==> src/rtl/counter_pkg.sv <==
// ============================================================================
// Module      : counter_pkg
// Description : Shared direction constants and parameter legality check for
//               the up/down counter family.
// Revision    : 1.0 - initial release
// ============================================================================
`default_nettype none

package counter_pkg;

   localparam logic DIR_UP = 1'b1;
   localparam logic DIR_DN = 1'b0;

   // True when WIDTH is 2..32 and MODULUS is 2..2**WIDTH.
   function automatic bit params_legal(input int width, input longint modulus);
      return (width >= 2) && (width <= 32) &&
             (modulus >= 2) && (modulus <= (longint'(1) << width));
   endfunction

endpackage

`default_nettype wire

==> src/rtl/tff_cell.sv <==
// ============================================================================
// Module      : tff_cell
// Description : Single toggle flip-flop with synchronous parallel load.
// Revision    : 1.0 - initial release
// ============================================================================
`default_nettype none

module tff_cell (
   input  logic clk,
   input  logic reset,
   input  logic t,
   input  logic load_en,
   input  logic load_d,
   output logic q
);

   always_ff @(posedge clk or posedge reset) begin
      if (reset) begin
         q <= 1'b0;
      end else if (load_en) begin
         q <= load_d;
      end else if (t) begin
         q <= ~q;
      end
   end

endmodule

`default_nettype wire

==> src/rtl/sync_updown_counter.sv <==
// ============================================================================
// Module      : sync_updown_counter
// Description : Modulo-N up/down counter built from a toggle-cell chain, with
//               clear, clamped load, terminal count and wrap pulse.
//               Define COUNTER_SATURATE_EN to saturate instead of wrapping.
// Revision    : 1.0 - initial release
// ============================================================================
`default_nettype none

module sync_updown_counter
   import counter_pkg::*;
#(
   parameter int     WIDTH   = 8,
   parameter longint MODULUS = longint'(1) << WIDTH
) (
   input  logic             clk,
   input  logic             reset,
   input  logic             enable,
   input  logic             up_dn,
   input  logic             clear,
   input  logic             load,
   input  logic [WIDTH-1:0] load_val,
   output logic [WIDTH-1:0] q,
   output logic             tc,
   output logic             wrap
);

   generate
      if (!params_legal(WIDTH, MODULUS)) begin : g_param_check
         $fatal(1, "sync_updown_counter: illegal WIDTH/MODULUS combination");
      end
   endgenerate

   localparam logic [WIDTH-1:0] c_max   = WIDTH'(MODULUS - 1);
   localparam logic [63:0]      c_mod64 = 64'(MODULUS);

   logic             w_up;
   logic             w_term;
   logic             w_count;
   logic             w_load_en;
   logic [WIDTH-1:0] w_load_d;
   logic [WIDTH-1:0] w_clamped;
   logic [WIDTH-1:0] w_ones;
   logic [WIDTH-1:0] w_zeros;
   logic [WIDTH-1:0] w_t;

   assign w_up    = (up_dn == DIR_UP);
   assign w_term  = enable & (w_up ? (q == c_max) : (q == '0));
   assign tc      = w_term;
   assign w_count = enable & ~clear & ~load;

   assign w_clamped = (64'(load_val) >= c_mod64) ? c_max : load_val;

   // Terminal count overrides the chain so non-power-of-two moduli wrap correctly.
   assign w_load_en = clear | load | w_term;

   always_comb begin
      w_load_d = '0;
      if (clear) begin
         w_load_d = '0;
      end else if (load) begin
         w_load_d = w_clamped;
      end else begin
`ifdef COUNTER_SATURATE_EN
         w_load_d = q;
`else
         w_load_d = w_up ? '0 : c_max;
`endif
      end
   end

   generate
      for (genvar i = 0; i < WIDTH; i++) begin : g_bit
         if (i == 0) begin : g_lsb
            assign w_ones[i]  = 1'b1;
            assign w_zeros[i] = 1'b1;
         end else begin : g_upper
            assign w_ones[i]  = w_ones[i-1]  &  q[i-1];
            assign w_zeros[i] = w_zeros[i-1] & ~q[i-1];
         end

         assign w_t[i] = w_count & (w_up ? w_ones[i] : w_zeros[i]);

         tff_cell u_cell (
            .clk     (clk),
            .reset   (reset),
            .t       (w_t[i]),
            .load_en (w_load_en),
            .load_d  (w_load_d[i]),
            .q       (q[i])
         );
      end
   endgenerate

`ifdef COUNTER_SATURATE_EN
   assign wrap = 1'b0;
`else
   logic r_wrap;

   always_ff @(posedge clk or posedge reset) begin
      if (reset) begin
         r_wrap <= 1'b0;
      end else begin
         r_wrap <= w_term & ~clear & ~load;
      end
   end

   assign wrap = r_wrap;
`endif

endmodule

`default_nettype wire

==> config.mk <==
export PLATFORM = asap7
export DESIGN_NAME = sync_updown_counter
export DESIGN_NICKNAME = d
export VERILOG_FILES = /design/src/rtl/counter_pkg.sv /design/src/rtl/tff_cell.sv /design/src/rtl/sync_updown_counter.sv
export SDC_FILE = /design/constraint.sdc
export NUM_CORES = 1
export LEC_CHECK = 0
export ABC_AREA = 1
export BUFFER_PORTS_ARGS = -buffer_cell BUFx2_ASAP7_75t_R
export CAP_MARGIN = 0
export CORE_UTILIZATION = 35
export CORNER = WC
export CTS_BUF_LIST = BUFx16f_ASAP7_75t_R
export CTS_CLUSTER_DIAMETER = 25
export DETAILED_ROUTE_END_ITERATION = 10
export PLACE_DENSITY = 0.65
export SETUP_SLACK_MARGIN = 5.0
export SYNTH_ARGS = -nofsm -noshare
export SYNTH_HDL_FRONTEND = slang
export SYNTH_SLANG_ARGS = --single-unit
==> constraint.sdc <==
# times in ps, capacitances in fF
create_clock -name clk -period 385 [get_ports clk]
set_input_delay 77 -clock clk [delete_from_list [all_inputs] [get_ports clk]]
set_output_delay 77 -clock clk [all_outputs]
set_load 3 [all_outputs]
==> flow_metrics.env, run 1 <==
export IMPL_outcome="complete, but fails checks"
export IMPL_failed_checks="negative setup slack"
export IMPL_wl_per_cell_um=1.18
export IMPL_routed_wl_um=251
export IMPL_route_m4_wl_um=18
export IMPL_dieArea_um2=70.6
export IMPL_vias=996
export IMPL_grt_pass1_wl_um=446
export IMPL_clk_pin_slew_ps=11
export IMPL_critPathCaptureType="output port"
export IMPL_startpoint_type="register"
export IMPL_first_pass_iters=2
export IMPL_synth_top_area_share_pct=23.8
export IMPL_whs_ps=58.8
export IMPL_cts_tree="built"
export IMPL_syn_area_um2=14.3
export IMPL_drtIter0Drc=10
export IMPL_worstPathCellList="NAND2x1 > NOR2x1 > NAND3x1 > AOI21x1 > BUFx3 > BUFx6f"
export IMPL_setup_ws_ps=-34.2
export IMPL_wl_m3_um=127
export IMPL_grt_overflow=0
export IMPL_ys_warn_count=1
export IMPL_gp_congestion=0.469
export IMPL_grt_start_max_net_pins=13
export IMPL_num_rows=23
export IMPL_irDropWorstVdd_uv=2120
export IMPL_routed_via_density=4.68
export IMPL_placed_cell_area_um2=17.9
export IMPL_synthArstFlopShare_pct=100
export IMPL_cts_made_buffers=3
export IMPL_start_util_pct=36.3
export IMPL_max_cap_violations=0
export IMPL_slew_headroom_pct=64.4
export IMPL_ios=24
export IMPL_cp_max_fo=4
export IMPL_htreeDepth=1
export IMPL_synthTopCellsByCount="18 x INVx1, 12 x NOR2x1, 12 x OAI21x1"
export IMPL_final_cell_area_um2=19.5
export IMPL_p_per_area_nw_per_um2=5660
export IMPL_finalCritPeriodShare_pct=109
export IMPL_drt_m2_wl_um=91
export IMPL_avgSynthCellArea_um2=0.120
export IMPL_n_antenna_cell=0
export IMPL_io_buffers=23
export IMPL_worst_pin_slew_ps=114
export IMPL_max_stage_delay_ps=117
export IMPL_preCtsSetupSlack_ps=-0.694
export IMPL_hp_class="in2async"
export IMPL_die_x_um=8.40
export IMPL_synthCells=120
export IMPL_die_y_um=8.40
export IMPL_grt_usage_pct=5.14
export IMPL_grt_pass1_vias=1086
export IMPL_insertion_delay_ps=48
export IMPL_synth_area_leader_cell="DFFASRHQNx1"
export IMPL_drive_above_1_share_pct=50.9
export IMPL_finalHoldViolations=0
export IMPL_setup_viol=9
export IMPL_synth_area_leaders="DFFASRHQNx1 24%, OAI21x1 9.8%, OA21x2 7.8%"
export IMPL_finalPower_w=0.000110
export IMPL_fillerInstances=214
export IMPL_max_freq_ghz=2.39
export IMPL_final_net_count=182
export IMPL_synth_flop_cell="DFFASRHQNx1"
export IMPL_cts_root_buf="BUFx16f"
export IMPL_period_needed_ps=419
export IMPL_clock_path_buffers=2
export IMPL_maxSlewViolCount=0
export IMPL_drc=0
export IMPL_ys_ff_latch=9
export IMPL_cp_arrival_ps=342
export IMPL_synth_most_common_cell="INVx1"
export IMPL_p_leak_nw=221
export IMPL_skew_ps=1.16
export IMPL_ant_nets=0
export IMPL_rsz0062_at_grt="yes"
export IMPL_crit_slowest_cell="DFFASRHQNx1"
export IMPL_dp_hpwl_um=216
export IMPL_path_class="reg2out"
export IMPL_synth_seq_area_share_pct=23.8
export IMPL_coreArea_um2=39.6
export IMPL_syn2layout_area_growth_pct=35.9
export IMPL_fin_tns_setup_ps=-138
export IMPL_ys_types=22
export IMPL_cp_required_ps=308
export IMPL_cts_num_sinks=9
[cell families (layout without fill, tap and decap cells)]
kind of cell	count (synthesis)	count (layout)	share of synthesized area, %
buffers and inverters	32	71	15.2
XOR/XNOR	5	5	5.59
other	1	9	0.305
flip-flops	9	9	23.8
AO/OA/AOI/OAI	30	30	23.1
AND/OR/NAND/NOR	43	43	32.0
[report_power, final]
group,internal [W],switching (W),leakage [nW],total [W]
sequential,0.0000184,0.00000241,19.6,0.0000208
combinational,0.0000165,0.0000194,180,0.0000361
clock,0.0000423,0.0000111,21.6,0.0000534
[registers in the layout (all words and copies together), names as in the netlist]
register and cells:
g_bit.u_cell.q 8, wrap 1
[layout make-up]
class                      count  area, um^2  share of cell area, %
tap                           46        1.34                   6.88
clock inverter                 1      0.0437                  0.224
clock buffer                   3       0.962                   4.94
tie                            9       0.394                   2.02
inverter                      19       0.933                   4.79
sequential                     9        3.41                   17.5
multi-input combinational     78        8.70                   44.7
timing repair buffer          48        3.70                   19.0
[through the flow]
stage               cells  utilization, %
floorplan             128               -
global placement      204            45.2
detailed placement    204            45.2
CTS                   213            49.2
global route          213            49.3
finish                213            49.3
[timing repair]
| action | 4_1_cts | 5_1_grt |
|---|---|---|
| resized for setup | 7 | 3 |
| setup buffers | 5 | 0 |
| pin swaps | 8 | 3 |
| hold buffers | 0 | 0 |
| setup endpoints to repair | 8 | 9 |
[layout by cell type (no fill, tap or decap), types with 2 or more instances in the layout]
cell type and n:
NAND2x2 6, OA21x2 11, XOR2x2 5, DFFASRHQNx1 9
BUFx3 4, AOI21x1 6, NAND3x1 3, INVx2 2
NOR2x2 3, AND3x1 2, BUFx6f 2, TIEHIx1 9
BUFx2 42, OAI21x1 12, NAND2x1 9, INVx1 17
BUFx16f 3, NOR2x1 12, AND2x2 6
[path summary, 6_finish.rpt]
path                                               start  cells past startpoint                       endpoint  slack, ps
setup / recovery           g_bit[0].u_cell.q$_DFFE_PP0P_                      6                             tc        -34
hold / removal                                     reset                      2  g_bit[6].u_cell.q$_DFFE_PP0P_         59
setup reg to reg           g_bit[0].u_cell.q$_DFFE_PP0P_                      9  g_bit[7].u_cell.q$_DFFE_PP0P_        -21
hold reg to reg            g_bit[2].u_cell.q$_DFFE_PP0P_                      3  g_bit[2].u_cell.q$_DFFE_PP0P_        140
max in group asynchronous                          reset                      2  g_bit[3].u_cell.q$_DFFE_PP0P_        303
min in group clk                                  enable                      4  g_bit[6].u_cell.q$_DFFE_PP0P_         80
[layer usage]
layer	vias to the layer above	part of all wire, %	global-route usage, %
M1	449	-	-
M2	501	36	9.97
M3	33	51	10.6
M4	13	7.2	1.80
M5	0	5.2	2.77
M6	0	0	0
M7	-	0	0
[worst max-delay path: cells and delay by family, from the launching register on]
kind	cells	cell delay, ps
AOI/OAI and AO/OA	1	23
DFF	1	117
buffers and inverters	2	59
and+or+nand+nor	3	95
Power figures use the tool's default switching activity.
==> inputs of run 2 (changes only) <==
- CTS_BUF_LIST: BUFx16f_ASAP7_75t_R -> not set
- GPL_TIMING_DRIVEN: not set -> 0
==> flow_metrics.env, run 2 (synthesized netlist as in run 1, its figures left out) <==
export IMPL_fillerInstances=227
export IMPL_clock_path_buffers=2
export IMPL_cts_hold_buf=0
export IMPL_grt_usage_pct=5.07
export IMPL_drive_above_1_share_pct=58.8
export IMPL_n_antenna_cell=0
export IMPL_crit_slowest_cell="DFFASRHQNx1"
export IMPL_cts_made_buffers=3
export IMPL_max_freq_ghz=2.48
export IMPL_drtIter0Drc=9
export IMPL_max_stage_delay_ps=94
export IMPL_grt_pass1_vias=1077
export IMPL_route_m4_wl_um=20
export IMPL_p_leak_nw=233
export IMPL_io_buffers=22
export IMPL_period_needed_ps=404
export IMPL_largest_register="g_bit.u_cell.q"
export IMPL_syn2layout_area_growth_pct=42.0
export IMPL_setup_ws_ps=-18.6
export IMPL_startpoint_type="register"
export IMPL_final_net_count=192
export IMPL_finalHoldViolations=0
export IMPL_dp_hpwl_um=203
export IMPL_placed_cell_area_um2=17.7
export IMPL_routed_wl_um=254
export IMPL_crit_path_frequent_cell="NOR2x2"
export IMPL_clk_pin_slew_ps=29
export IMPL_fin_cells=223
export IMPL_largest_reg_flops=8
export IMPL_gp_congestion=0.468
export IMPL_final_cell_area_um2=20.4
export IMPL_cp_required_ps=308
export IMPL_worstPathCellList="BUFx6f > NOR2x2 > NAND2x2 > NOR2x2 > NAND2x1 > AOI21x1 > BUFx3"
export IMPL_start_util_pct=36.3
export IMPL_setup_viol=8
export IMPL_outcome="complete, but fails checks"
export IMPL_dieArea_um2=70.6
export IMPL_wl_per_cell_um=1.14
export IMPL_cts_root_buf="BUFx2"
export IMPL_critPathCaptureType="output port"
export IMPL_die_y_um=8.40
export IMPL_final_common_cell="BUFx2"
export IMPL_layout_common_cells="46 x BUFx2, 13 x INVx1, 12 x OAI21x1"
export IMPL_finalCritPeriodShare_pct=105
export IMPL_wl_m3_um=126
export IMPL_cts_tree="built"
export IMPL_grt_pass1_wl_um=453
export IMPL_cp_max_fo=4
export IMPL_path_class="reg2out"
export IMPL_skew_ps=4.83
export IMPL_routed_via_density=4.82
export IMPL_htreeDepth=1
export IMPL_regArea_um2=3.41
export IMPL_max_cap_violations=0
export IMPL_first_pass_iters=2
export IMPL_insertion_delay_ps=57
export IMPL_drt_m2_wl_um=93
export IMPL_multi_input_area_um2=9.00
export IMPL_die_x_um=8.40
export IMPL_coreArea_um2=39.6
export IMPL_cts_num_sinks=9
export IMPL_worst_pin_slew_ps=117
export IMPL_vias=1075
export IMPL_rsz0062_at_grt="yes"
export IMPL_p_per_area_nw_per_um2=3860
export IMPL_irDropWorstVdd_uv=1180
export IMPL_slew_headroom_pct=63.4
export IMPL_grt_start_max_net_pins=10
export IMPL_reg2reg_setup_slack_ps=-14
export IMPL_grt_overflow=0
export IMPL_drc=0
export IMPL_maxSlewViolCount=0
export IMPL_ios=24
export IMPL_num_rows=23
export IMPL_cp_arrival_ps=327
export IMPL_dp_cells=196
export IMPL_ant_nets=0
export IMPL_failed_checks="negative setup slack"
export IMPL_hp_class="in2async"
-- run 2: cell types whose count changed in the layout (fill, tap and decap cells not counted), moves of 3 or more --
cell,delta
NAND2x1,-4
NAND2x2,+4
BUFx6f,+4
BUFx2,+4
BUFx16f,-3
INVx1,-4
INVx2,+3
BUFx3,+5
-- run 2: path summary, 6_finish.rpt --
check                                               from                       endpoint  depth (start not counted)
setup reg to reg           g_bit[0].u_cell.q$_DFFE_PP0P_  g_bit[2].u_cell.q$_DFFE_PP0P_                         12
hold / removal                                     reset  g_bit[0].u_cell.q$_DFFE_PP0P_                          2
setup / recovery           g_bit[0].u_cell.q$_DFFE_PP0P_                             tc                          7
max in group asynchronous                          reset  g_bit[1].u_cell.q$_DFFE_PP0P_                          2
hold reg to reg            g_bit[7].u_cell.q$_DFFE_PP0P_  g_bit[7].u_cell.q$_DFFE_PP0P_                          3
min in group clk                                  enable  g_bit[6].u_cell.q$_DFFE_PP0P_                          4
-- run 2: metrics by stage --
stage / hold slack (ps) / setup TNS [ps] / setup slack [ps] / total power [W] / utilization (%)
2_1_floorplan: 78.5 / -203 / -36.9 / 0.0000497 / -
3_3_place_gp: 112 / -174 / -34.7 / 0.0000556 / 44.6
3_5_place_dp: 112 / -202 / -38.0 / 0.0000560 / 44.6
4_1_cts: 42.8 / -61.2 / -15.8 / 0.0000786 / 51.0
5_1_grt: 43.4 / -240 / -33.2 / 0.0000822 / 51.5
6_report: 42.3 / -90.4 / -18.6 / 0.0000786 / 51.5
-- run 2: power breakdown --
part           internal [W]  switching [W]
logic             0.0000211      0.0000219
registers         0.0000182     0.00000168
clock network    0.00000816     0.00000731
total             0.0000475      0.0000309
-- run 2: critical path, delay by kind of cell (launching register included) --
kind / cells / cell delay (ps)
AO/OA/AOI/OAI: 1 / 21
buffers and inverters: 2 / 74
AND/OR/NAND/NOR: 4 / 78
flip-flops: 1 / 94
-- run 2: per-layer routing --
metal | vias up | part of all wire [%] | track usage, %
M2 | 556 | 37 | 10.2
M4 | 12 | 7.9 | 1.68
M6 | 0 | 0 | 0
M3 | 38 | 50 | 10.3
M1 | 469 | - | -
M7 | - | 0 | 0
M5 | 0 | 5.5 | 2.58
-- run 2: area by class of cell --
cell class              count  area share [%]
plain buffers              13            6.73
inverters                  19            4.65
tie cells                   9            1.93
well taps                  46            6.59
flip-flops and latches      9            16.8
clock buffers               4            1.43
repair buffers             45            17.8
multi-input cells          78            44.2
-- run 2: repair_timing --
item                       in CTS  in global routing
pin swaps                       5                  6
hold endpoints to repair        0                  0
gates cloned                    1                  0
setup buffers                  20                  2
gates resized for setup        18                  3
setup endpoints to repair       9                 14
==> inputs of run 3 (changes only) <==
- CTS_BUF_LIST: not set -> BUFx4_ASAP7_75t_R BUFx8_ASAP7_75t_R
==> flow_metrics.env, run 3 (synthesized netlist as in run 1, its figures left out) <==
export IMPL_clock_path_buffers=2
export IMPL_io_buffers=22
export IMPL_cts_root_buf="BUFx4"
export IMPL_period_needed_ps=418
export IMPL_final_common_cell="BUFx2"
export IMPL_hp_class="in2async"
export IMPL_routed_wl_um=257
export IMPL_irDropWorstVdd_uv=1490
export IMPL_final_net_count=194
export IMPL_n_antenna_cell=0
export IMPL_clk_pin_slew_ps=22
export IMPL_switching_share_pct=36.1
export IMPL_cp_required_ps=308
export IMPL_cp_max_fo=4
export IMPL_grt_pass1_vias=1101
export IMPL_ant_nets=0
export IMPL_sequentialPowerShare_pct=22.8
export IMPL_cp_arrival_ps=341
export IMPL_insertion_delay_ps=67
export IMPL_cts_tree="built"
export IMPL_reg2reg_from="g_bit[0].u_cell.q$_DFFE_PP0P_"
export IMPL_gp_congestion=0.468
export IMPL_finalPower_w=0.0000878
export IMPL_cts_made_buffers=3
export IMPL_grt_overflow=0
export IMPL_max_freq_ghz=2.39
export IMPL_grt_pass1_wl_um=465
export IMPL_largest_register="g_bit.u_cell.q"
export IMPL_syn2layout_area_growth_pct=46.9
export IMPL_die_y_um=8.40
export IMPL_outcome="complete, but fails checks"
export IMPL_htreeDepth=1
export IMPL_grt_usage_pct=5.20
export IMPL_coreArea_um2=39.6
export IMPL_slew_headroom_pct=63.4
export IMPL_setup_ws_ps=-33.0
export IMPL_setup_viol=9
export IMPL_skew_ps=2.80
export IMPL_layout_common_cells="39 x BUFx2, 12 x INVx1, 12 x OAI21x1"
export IMPL_vias=1084
export IMPL_maxSlewViolCount=0
export IMPL_die_x_um=8.40
export IMPL_drtIter0Drc=1
export IMPL_pwr_share_comb_pct=52.3
export IMPL_drc=0
export IMPL_drive_above_1_share_pct=59.8
export IMPL_dieArea_um2=70.6
export IMPL_worst_pin_slew_ps=117
export IMPL_rsz0062_at_grt="yes"
export IMPL_internal_power_w=0.0000558
export IMPL_dp_hpwl_um=203
export IMPL_net_switching_power_w=0.0000317
export IMPL_num_rows=23
export IMPL_first_pass_iters=2
export IMPL_critPathLaunch="g_bit[0].u_cell.q$_DFFE_PP0P_"
export IMPL_finalHoldViolations=0
export IMPL_p_per_area_nw_per_um2=4160
export IMPL_routed_via_density=4.82
export IMPL_wl_per_cell_um=1.14
export IMPL_p_clk_share_pct=24.9
export IMPL_largest_reg_flops=8
export IMPL_path_class="reg2out"
export IMPL_ios=24
export IMPL_critPathCaptureType="output port"
export IMPL_grt_start_max_net_pins=10
export IMPL_preCtsSetupSlack_ps=-38.0
export IMPL_start_util_pct=36.3
export IMPL_startpoint_type="register"
export IMPL_finalCritPeriodShare_pct=109
export IMPL_fin_cells=225
export IMPL_failed_checks="negative setup slack"
export IMPL_dp_cells=196
export IMPL_p_leak_nw=253
export IMPL_cts_num_sinks=9
export IMPL_max_cap_violations=0
[run 3: metrics by stage]
stage          instance area (um^2)  hold slack [ps]  setup TNS, ps  utilization, %
3_5_place_dp                   17.7              112           -202            44.6
4_1_cts                        20.6             35.7          -78.5            52.2
2_1_floorplan                  14.7             78.5           -203               -
3_3_place_gp                   17.7              112           -174            44.6
5_1_grt                        21.1             38.2           -242            53.3
6_report                       21.1             34.7          -85.1            53.3
[run 3: power groups by stage]
stage	clock (W)	sequential, W	combinational, W
final	0.0000219	0.0000200	0.0000459
after CTS	0.0000221	0.0000200	0.0000445
after global placement	0	0.0000208	0.0000348
after global routing	0.0000231	0.0000201	0.0000481
after floorplan	0	0.0000206	0.0000291
after detailed placement	0	0.0000208	0.0000352
[run 3: timing repair]
| action | 4_1_cts | 5_1_grt |
|---|---|---|
| setup endpoints to repair | 9 | 15 |
| pin swaps | 5 | 2 |
| cloned | 1 | 0 |
| hold buffers | 0 | 0 |
| setup buffers | 21 | 3 |
| gates resized for setup | 27 | 9 |
[run 3: layout make-up]
| class | count | area, um^2 |
|---|---|---|
| Buffer | 13 | 1.39 |
| Clock buffer | 4 | 0.408 |
| Fill cell | 219 | 18.5 |
| Inverter | 19 | 1.01 |
| Multi-Input combinational cell | 78 | 9.05 |
| Sequential cell | 9 | 3.41 |
| Tap cell | 46 | 1.34 |
| Tie cell | 9 | 0.394 |
| Timing Repair Buffer | 47 | 4.08 |
[run 3: routing by layer]
layer | share of wire [%] | up-vias | global-route usage (%) | wire (um)
M1 | - | 473 | - | -
M2 | 36 | 553 | 10.1 | 92
M3 | 50 | 46 | 10.9 | 129
M4 | 7.8 | 12 | 1.68 | 20
M5 | 5.4 | 0 | 2.77 | 14
M6 | 0 | 0 | 0 | 0
M7 | 0 | - | 0 | 0
[run 3: path summary, 6_finish.rpt]
kind / endpoint / slack [ps] / depth (start not counted)
worst min-delay path: wrap$_DFF_PP0_ / 35 / 2
min in group clk: g_bit[6].u_cell.q$_DFFE_PP0P_ / 56 / 4
worst max register to register: g_bit[2].u_cell.q$_DFFE_PP0P_ / -9 / 12
worst min register to register: g_bit[5].u_cell.q$_DFFE_PP0P_ / 155 / 3
max in group asynchronous: g_bit[1].u_cell.q$_DFFE_PP0P_ / 322 / 2
worst max-delay path: tc / -33 / 7
[run 3: worst max-delay path: stages, from the launching register on]
cell	delay [ps]
DFFASRHQNx1	92
BUFx6f	38
NOR2x2	19
NAND2x2	19
NOR2x2	19
NAND2x1	17
AOI21x1	29
BUFx3	40
